==> config.mk <==
export PLATFORM = asap7
export DESIGN_NAME = piso_shift_tx
export DESIGN_NICKNAME = d
export VERILOG_FILES = /design/src/rtl/piso_shift_tx.sv
export SDC_FILE = /design/constraint.sdc
export NUM_CORES = 1
export LEC_CHECK = 0
export BUFFER_PORTS_ARGS = -buffer_cell BUFx2_ASAP7_75t_R
export CELL_PAD_IN_SITES_DETAIL_PLACEMENT = 1
export CELL_PAD_IN_SITES_GLOBAL_PLACEMENT = 2
export CORE_AREA = 1 1 21.1 21.3
export CORNER = TC
export DETAILED_ROUTE_END_ITERATION = 10
export DIE_AREA = 0 0 22.1 22.3
export PLACE_DENSITY_LB_ADDON = 0.15
export SLEW_MARGIN = 20
export SYNTH_ARGS = -nofsm -noshare
export SYNTH_HDL_FRONTEND = slang
export SYNTH_SLANG_ARGS = --single-unit
==> constraint.sdc <==
# times in ps, capacitances in fF
create_clock -name clk -period 330 [get_ports clk]
set_clock_uncertainty 5 [all_clocks]
set_input_delay 49.5 -clock clk [delete_from_list [all_inputs] [get_ports clk]]
set_output_delay 49.5 -clock clk [all_outputs]
set_load 3 [all_outputs]
==> src/rtl/piso_shift_tx.sv <==
// Parallel-in serial-out transmitter: word accepted on load&ready, sent MSB first, 1 bit/clk;
// first bit one cycle after load, done NDATA+1 cycles after load; stall pauses SHIFT without losing bits.
module piso_shift_tx #(
  parameter int NDATA = 128
) (
  input  logic             clk,
  input  logic             rst,
  input  logic [NDATA-1:0] din,
  input  logic             load,
  input  logic             stall,
  output logic             ready,
  output logic             sout,
  output logic             sena_n,
  output logic             done
);

  localparam int NDATA_LOG = $clog2(NDATA);
  localparam logic [NDATA_LOG-1:0] CNT_LAST = NDATA_LOG'(NDATA - 1);

  typedef enum logic [1:0] {
    IDLE  = 2'd0,
    SHIFT = 2'd1,
    DONE  = 2'd2
  } state_t;

  state_t               state_q, state_d;
  logic [NDATA-1:0]     shreg_q, shreg_d;
  logic [NDATA_LOG-1:0] cnt_q, cnt_d;
  logic                 sout_q, sout_d;
  logic                 sena_n_q, sena_n_d;
  logic                 done_q, done_d;

  always_ff @(posedge clk or negedge rst) begin
    if (!rst) begin
      state_q  <= IDLE;
      shreg_q  <= '0;
      cnt_q    <= '0;
      sout_q   <= 1'b0;
      sena_n_q <= 1'b1;
      done_q   <= 1'b0;
    end else begin
      state_q  <= state_d;
      shreg_q  <= shreg_d;
      cnt_q    <= cnt_d;
      sout_q   <= sout_d;
      sena_n_q <= sena_n_d;
      done_q   <= done_d;
    end
  end

  always_comb begin
    state_d  = state_q;
    shreg_d  = shreg_q;
    cnt_d    = cnt_q;
    sout_d   = sout_q;
    sena_n_d = sena_n_q;
    done_d   = done_q;
    case (state_q)
      IDLE: begin
        sena_n_d = 1'b1;
        done_d   = 1'b0;
        if (load) begin
          shreg_d = din;
          cnt_d   = '0;
          state_d = SHIFT;
        end
      end
      SHIFT: begin
        done_d = 1'b0;
        if (stall) begin
          sena_n_d = 1'b1;
        end else begin
          sout_d   = shreg_q[NDATA-1];
          sena_n_d = 1'b0;
          shreg_d  = {shreg_q[NDATA-2:0], 1'b0};
          // Counter parks at the last index so it never wraps
          if (cnt_q == CNT_LAST) begin
            state_d = DONE;
          end else begin
            cnt_d = cnt_q + NDATA_LOG'(1);
          end
        end
      end
      DONE: begin
        sena_n_d = 1'b1;
        done_d   = 1'b1;
        sout_d   = 1'b0;
        state_d  = IDLE;
      end
      default: begin
        state_d = IDLE;
      end
    endcase
  end

  assign ready  = (state_q == IDLE);
  assign sout   = sout_q;
  assign sena_n = sena_n_q;
  assign done   = done_q;

endmodule
==> results of run 1 <==
-- sequential cells by signal, summed over array words and instances, names as in the netlist --
name     flops
shreg_q    128
done         1
state_q      2
sena_n       1
sout         1
cnt_q        7
-- synth_stat cells, drive strengths merged --
library cell and instances:
OAI21 4, AO21 254, NOR2 6, OR5 2, AO32 6, AND3 132
AND2 5, TIEHI 1, BUF 88, DFFASRHQN 140, AOI22 1, INV 138
OA211 3, OR4 9, NAND2 4, OA21 130, OR3 4
-- report_power, final --
group | switching [µW] | leakage [µW] | internal (µW)
clock network | 203 | 0.00782 | 321
logic | 199 | 0.0861 | 302
registers | 37.3 | 0.0272 | 597
total | 439 | 0.121 | 1220
-- routing by layer --
metal  track usage [%]  wire length [µm]  vias up  part of all wire (%)
M7                   0                 0        -                     0
M6                   0                 0        0                     0
M5                2.82               125        0                   3.8
M4                1.89               187      100                   5.7
M3                16.3              1580      384                    48
M2                18.6              1390     5681                    42
M1                   -                 -     3720                     -
-- critical path: cells and delay by family, from the launching register on --
| family | cells | cell delay (ps) |
|---|---|---|
| buf+inv | 2 | 61 |
| flops | 1 | 75 |
| simple gates | 1 | 29 |
-- kinds of logic (layout without fill, tap and decap cells) --
logic type	count (synthesis)	in the layout	share of synthesized area, %
compound gates	398	398	31.3
buf+inv	226	460	11.9
flops	140	140	44.7
other cells	1	140	0.0368
simple gates	162	162	12.2
-- path summary, 6_finish.rpt --
| kind | from | end | slack [ps] |
|---|---|---|---|
| max | state_q[1] | ready | 22 |
| min | din[95] | shreg_q[95] | 5 |
| max reg2reg | state_q[1] | shreg_q[0] | 33 |
| min reg2reg | cnt_q[6] | cnt_q[6] | 63 |
| max in group asynchronous | rst | shreg_q[98] | 209 |
| min in group asynchronous | rst | sena_n | 8 |
-- through the flow --
| step | util (%) | instance area [µm²] | worst slack [ps] |
|---|---|---|---|
| detailed placement | 33.4 | 134 | 59.2 |
| CTS | 37.2 | 149 | 6.55 |
| finish | 37.3 | 149 | 21.6 |
| global placement | 33.4 | 134 | 59.3 |
| floorplan | - | 125 | 81.5 |
| global route | 37.3 | 149 | 7.24 |
-- area by class of cell --
cell class | count | area share [%]
multi-input cells | 560 | 34.6
tie cells | 140 | 4.11
clock buffers | 28 | 3.49
flip-flops and latches | 140 | 35.6
inverters | 138 | 4.07
well taps | 148 | 2.89
clock inverters | 3 | 0.147
repair buffers | 291 | 15.1
-- cell usage in the layout, fill, tap and decap left out, drive strengths merged, types with 3 or more instances in the layout --
| cell type | n |
|---|---|
| OR3 | 4 |
| NOR2 | 6 |
| BUF | 319 |
| OAI21 | 4 |
| AO21 | 254 |
| AND3 | 132 |
| INV | 141 |
| OA21 | 130 |
| OR4 | 9 |
| OA211 | 3 |
| NAND2 | 4 |
| AO32 | 6 |
| TIEHI | 140 |
| DFFASRHQN | 140 |
| AND2 | 5 |
-- what timing repair did --
action | in CTS | in global routing
setup endpoints to repair | 0 | 1
hold endpoints to repair | 162 | 0
hold buffers | 135 | 0
setup buffers | 0 | 1
==> reports/metrics.cfg, run 1 <==
[outcome]
outcome = finished clean

[global_routing]
grt_usage_pct = 8.11
grt_pass1_wl_um = 5100
grt_pass1_vias = 9869
overflow = 0
grt_max_degree = 90

[power_and_ir_drop]
ir_drop_v = 0.00303
leakage_uw = 0.121
finalPower_uw = 1660
powerDensity_nw_per_um2 = 11100

[layout]
drive_gt1_share_pct = 35.6
antenna_cells = 0
area.growth.synth_to_final_pct = 25.5
fin_cells = 1448
layout.nets = 1420
seqCellArea_um2 = 53.1
nFillCells = 2532
multi_input_area_um2 = 51.6

[worst_setup_path]
crit_path_max_fanout = 25
reg2reg_depth = 6
arrival_ps = 254
worstPathCellList = BUFx6f > AND2x2 > BUFx2
crit_path_max_incr_delay_ps = 75
crit_path_end_kind = primary output
critPathSlowestCell = DFFASRHQNx1
path_class = reg -> out
required_ps = 276
cp-start-kind = register

[yosys]
yosysWarnings = 1
synthesis.area_um2 = 119
avgSynthCellArea_um2 = 0.128
synth.top_cell.area_share_pct = 44.7
synth_seq_area_share_pct = 44.7
ys_types = 23
synthTopCellsByArea = DFFASRHQNx1, AO21x1, OA21x2, AND3x1, INVx1
yosysTopAreaCell = DFFASRHQNx1
ys_seq_elements = 140
syn_inst = 927

[route]
post_drt_via_cell_ratio = 6.83
vias = 9885
wl_per_cell_um = 2.26
drtIter0Drc = 175
dr.pass1.iters = 3
drc_errors = 0
postRouteAntennaNets = 0
drt-total-wl_um = 3280

[sta]
fmax_ghz = 3.24
period_share_pct = 93.5
setup_violations = 0
maxSlewHeadroom_pct = 47.4
period_minus_slack_ps = 308
holdWs_ps = 4.54
rsz0062_at_grt = false
maxSlewViolCount = 0
tightest_slew_ps = 168
setup-tns-final_ps = 0
hold_viol = 0

[cts]
cts_buffers = 17
cts_sinks = 140
cts.clk_slew.worst_paths_ps = 15
clk_latency_ps = 86
h-tree-depth = 4
clockBufferDepth = 2
cts_resized = 0
tritoncts = done
cts-root-buf = BUFx4

[floorplanning]
initial_core_util_pct = 29.7
dieWidth_um = 22.1
die_y_um = 22.3
io_pins = 136
die_area_um2 = 493
core.rowCount = 74
core_um2 = 400

[min_path]
holdCritPathClass = in -> reg
worstHoldPathCells = 3

[place]
dp_hpwl_um = 1880
io_buffers = 135
place_inst = 1281
gp_congestion = 0.523

[run]
maxCapViolations = 0

(Power assumes the default switching activity.)
==> run 2, diff against run 1 <==
CORE_AREA = 1 1 19.6 19.8   (was 1 1 21.1 21.3)
DIE_AREA = 0 0 20.6 20.8   (was 0 0 22.1 22.3)
==> reports/metrics.cfg, run 2 (synthesis gave the netlist of run 1 again) <==
[place]
io_buffers = 135  ; unchanged
dp_hpwl_um = 1810  ; -3.7%
gp_congestion = 0.534  ; +2.0%

[cts]
clockBufferDepth = 2  ; unchanged
cts.clk_slew.worst_paths_ps = 15  ; about the same
tritoncts = done
cts_sinks = 140  ; unchanged
cts_buffers = 17  ; unchanged
h-tree-depth = 4  ; unchanged
cts-root-buf = BUFx4
clk_latency_ps = 86  ; about the same

[worst_setup_path]
worstPathCellList = BUFx24 > AND2x4 > BUFx2
cp-start-kind = register
arrival_ps = 257  ; +3 ps
crit_path_max_fanout = 23  ; -8.0%
crit_path_end_kind = primary output
required_ps = 276  ; about the same
crit_path_max_incr_delay_ps = 78  ; +3 ps
critPathSlowestCell = DFFASRHQNx1
path_class = reg -> out

[layout]
final_cell_mix = BUFx2, AO21x1, DFFASRHQNx1, TIEHIx1, INVx1
layout.nets = 1418  ; -0.14%
reg.largest.list = shreg_q x128, cnt_q x7, state_q x2
layout_commonest_cell = BUFx2
area.growth.synth_to_final_pct = 25.6  ; about the same
drive_gt1_share_pct = 35.6  ; -0.050 points
antenna_cells = 0  ; unchanged
largest_reg_flops = 128  ; unchanged
regMostFlops = shreg_q
nFillCells = 2386  ; -5.8%

[route]
drtIter0Drc = 184  ; +5.1%
post_drt_via_cell_ratio = 6.78  ; -0.68%
vias = 9743  ; -1.4%
dr.pass1.iters = 3  ; unchanged
drc_errors = 0  ; unchanged
wl_per_cell_um = 2.16  ; -4.5%
postRouteAntennaNets = 0  ; unchanged
drt-total-wl_um = 3110  ; -5.2%

[sta]
maxSlewHeadroom_pct = 61.6  ; +14 points
fmax_ghz = 3.21  ; -1.0%
setup_violations = 0  ; unchanged
rsz0062_at_grt = false
tightest_slew_ps = 123  ; -45.7 ps
period_minus_slack_ps = 312  ; +3.23 ps
period_share_pct = 94.4  ; +0.98 points
maxSlewViolCount = 0  ; unchanged
hold_viol = 0  ; unchanged
setup-tns-final_ps = 0  ; unchanged

[floorplanning]
die_area_um2 = 428  ; -13%
core.rowCount = 69  ; -6.8%
die_y_um = 20.8  ; -6.7%
io_pins = 136  ; unchanged
initial_core_util_pct = 34.4  ; +4.8 points
core_um2 = 345  ; -14%
dieWidth_um = 20.6  ; -6.8%

[power_and_ir_drop]
leakage_uw = 0.124  ; +2.1%
ir_drop_v = 0.00352  ; +16%
finalPower_uw = 1640  ; -1.3%
powerDensity_nw_per_um2 = 11000  ; -1.4%

[min_path]
holdCritPathClass = in -> async

[global_routing]
grt_pass1_wl_um = 4820  ; -5.5%
grt_usage_pct = 8.67  ; +0.57 points
grt_pass1_vias = 9788  ; -0.82%
overflow = 0  ; unchanged
grt_max_degree = 90  ; unchanged

[outcome]
outcome = finished clean

[run]
maxCapViolations = 0  ; unchanged

## run 2: per-layer routing
| layer | wire length [µm] | global-route usage (%) | vias to the layer above |
|---|---|---|---|
| M2 | 1350 | 20.4 | 5559 |
| M7 | 0 | 0 | - |
| M6 | 0 | 0 | 0 |
| M3 | 1510 | 17.8 | 376 |
| M1 | - | - | 3717 |
| M4 | 154 | 1.95 | 91 |
| M5 | 89 | 1.98 | 0 |
## run 2: where the power goes
| group | internal (µW) | switching [µW] | leakage (µW) |
|---|---|---|---|
| Sequential | 596 | 36.8 | 0.0272 |
| Clock | 290 | 213 | 0.00741 |
| Combinational | 301 | 199 | 0.0890 |
## run 2: critical path: cells and delay by family, from the launching register on
kind | cells | cell delay [ps]
simple gates | 1 | 25
buf+inv | 2 | 64
flops | 1 | 78
## run 2: layout make-up
cell class              instances  area, µm²  area share, %
tie cells                     140       6.12           4.10
flip-flops and latches        140       53.1           35.5
clock buffers                  24       4.55           3.05
well taps                     138       4.02           2.70
inverters                     138       6.07           4.06
clock inverters                 8      0.656          0.439
repair buffers                289       23.1           15.5
multi-input cells             560       51.7           34.6
## run 2: worst paths after layout
| path | start | end | slack, ps | cells past startpoint |
|---|---|---|---|---|
| worst min register to register | cnt_q[6] | cnt_q[6] | 62 | 1 |
| worst max register to register | state_q[0] | shreg_q[0] | 31 | 6 |
| max in group asynchronous | rst | cnt_q[2] | 228 | 4 |
| worst min-delay path | rst | shreg_q[97] | 4 | 3 |
| min in group clk | din[111] | shreg_q[111] | 5 | 3 |
| worst max-delay path | state_q[1] | ready | 18 | 3 |
## run 2: per-stage QoR
stage / hold WS (ps) / setup slack [ps] / cells / cell area [µm²] / utilization [%]
2_1_floorplan: 17.8 / 81.5 / 1066 / 125 / -
3_3_place_gp: 61.1 / 42.1 / 1275 / 134 / 38.8
3_5_place_dp: 61.8 / 40.2 / 1275 / 134 / 38.8
4_1_cts: 0.0257 / 2.37 / 1412 / 147 / 42.5
5_1_grt: 0.0732 / 3.69 / 1437 / 149 / 43.3
6_report: 3.64 / 18.4 / 1437 / 149 / 43.3
## run 2: timing repair
item	in CTS	in global routing
endpoints found under the hold margin	137	21
endpoints found under the setup margin	1	1
gates resized for setup	3	3
gates cloned	0	2
hold buffers	106	21
setup buffers	0	2
==> run 3, diff against run 2 <==
RECOVER_POWER = 25   (was not set)
==> reports/metrics.cfg, run 3 (synthesis gave the netlist of run 1 again) <==
[layout]
largest_reg_flops = 128  ; unchanged
regMostFlops = shreg_q
layout_commonest_cell = BUFx2
multi_input_area_um2 = 51.7  ; unchanged
area.growth.synth_to_final_pct = 25.4
reg.largest.list = shreg_q x128, cnt_q x7, state_q x2
final_cell_mix = BUFx2, AO21x1, DFFASRHQNx1, TIEHIx1, INVx1
drive_gt1_share_pct = 35.6  ; unchanged
layout.nets = 1418  ; unchanged
nFillCells = 2386  ; unchanged
antenna_cells = 0  ; unchanged
seqCellArea_um2 = 53.1  ; unchanged

[place]
gp_congestion = 0.534  ; unchanged
io_buffers = 135  ; unchanged
dp_hpwl_um = 1810  ; unchanged

[cts]
cts.clk_slew.worst_paths_ps = 15  ; about the same
h-tree-depth = 4  ; unchanged
clk_latency_ps = 86  ; about the same
tritoncts = done
cts_buffers = 17  ; unchanged
clockBufferDepth = 2  ; unchanged
cts-root-buf = BUFx4
cts_sinks = 140  ; unchanged

[worst_setup_path]
crit_path_max_incr_delay_ps = 78  ; about the same
path_class = reg -> out
critical-path-top-delay-family = flip-flops
reg2reg_from = state_q[0]
reg2reg_depth = 6  ; unchanged
ff2ff_setup_slack_ps = 31  ; about the same
crit_path_max_fanout = 23  ; unchanged
crit_path_end_kind = primary output
required_ps = 276  ; about the same
reg2reg_to = shreg_q[0]
worstPathCellList = BUFx24 > AND2x4 > BUFx2
critPathSlowestCell = DFFASRHQNx1
crit_buf_inv = 2  ; unchanged
cp-start-kind = register
arrival_ps = 258  ; about the same

[sta]
period_minus_slack_ps = 312  ; +0.792 ps
setup-tns-final_ps = 0  ; unchanged
period_share_pct = 94.7  ; +0.24 points
fmax_ghz = 3.20  ; -0.25%
maxSlewViolCount = 0  ; unchanged
rsz0062_at_grt = false
tightest_slew_ps = 132  ; +9.39 ps
setup_violations = 0  ; unchanged
holdWs_ps = 5.19  ; +1.55 ps
hold_viol = 0  ; unchanged
maxSlewHeadroom_pct = 58.7  ; -2.9 points

[global_routing]
overflow = 0  ; unchanged
grt_pass1_vias = 9788  ; unchanged
grt_usage_pct = 8.67  ; unchanged
grt_pass1_wl_um = 4820  ; unchanged
grt_max_degree = 90  ; unchanged

[floorplanning]
io_pins = 136  ; unchanged
core_um2 = 345  ; unchanged
die_area_um2 = 428  ; unchanged
initial_core_util_pct = 34.4  ; unchanged
die_y_um = 20.8  ; unchanged
core.rowCount = 69  ; unchanged
dieWidth_um = 20.6  ; unchanged

[route]
postRouteAntennaNets = 0  ; unchanged
wl_per_cell_um = 2.16  ; -0.29%
dr.pass1.iters = 3  ; unchanged
drt-total-wl_um = 3100  ; -0.29%
drc_errors = 0  ; unchanged
drtIter0Drc = 196  ; +6.5%
post_drt_via_cell_ratio = 6.72  ; -0.89%
vias = 9656  ; -0.89%

[power_and_ir_drop]
ir_drop_v = 0.00351  ; about the same
powerDensity_nw_per_um2 = 11000  ; about the same
leakage_uw = 0.123  ; -0.34%

[min_path]
worstHoldPathCells = 3
min_to = shreg_q[111]
holdCritPathClass = in -> reg
hp-start = din[111]

[run]
maxCapViolations = 0  ; unchanged

[outcome]
outcome = finished clean

[run 3: cell types whose count changed in the layout (fill, tap and decap cells not counted)]
cell,delta
BUFx6f,-2
BUFx4,-1
BUFx2,+6
BUFx3,-3
[run 3: worst reg2reg max path, stage delays in order (launching register included)]
cell and delay [ps]:
DFFASRHQNx1 68, INVx3 30, NAND2x1 33, NAND2x2 27, BUFx10 43, AO32x1 57, BUFx2 19
[run 3: area by class of cell]
type / count / share of cell area [%]
repair buffers: 289 / 15.4
flip-flops and latches: 140 / 35.6
tie cells: 140 / 4.11
well taps: 138 / 2.70
clock inverters: 8 / 0.440
inverters: 138 / 4.07
clock buffers: 24 / 3.05
multi-input cells: 560 / 34.7
[run 3: worst max path at each step]
stage                           from          end  cells after the start
after CTS                 state_q[1]        ready                      3
after floorplan           state_q[0]     cnt_q[0]                      6
after global routing      state_q[1]        ready                      3
after global placement    state_q[0]  shreg_q[54]                      5
after detailed placement  state_q[0]  shreg_q[48]                      5
final                     state_q[1]        ready                      3
[run 3: stage by stage]
stage               area [µm²]  util, %  total power [µW]  cells  worst slack, ps
floorplan                  125        -              1050   1066             81.5
global placement           134     38.8              1120   1275             42.1
detailed placement         134     38.8              1120   1275             40.2
CTS                        147     42.5              1640   1412             2.37
global route               149     43.2              1690   1437             3.69
finish                     149     43.2              1640   1437             17.6
[run 3: repair_timing]
item                       CTS  global route
gates resized for setup      3             3
hold endpoints to repair   137            21
setup endpoints to repair    1             1
cloned                       0             2
hold buffers               106            21
pin swaps                    0             0
setup buffers                0             2
[run 3: power by group]
group	switching [µW]	internal, µW
Sequential	36.7	596
Clock	213	290
Combinational	199	300
Total	449	1190
[run 3: per-layer routing]
| layer | wire length, µm | global-route usage (%) | vias to the layer above |
|---|---|---|---|
| M1 | - | - | 3717 |
| M2 | 1350 | 20.4 | 5484 |
| M4 | 153 | 1.95 | 92 |
| M3 | 1510 | 17.8 | 363 |
| M6 | 0 | 0 | 0 |
| M7 | 0 | 0 | - |
| M5 | 89 | 1.98 | 0 |
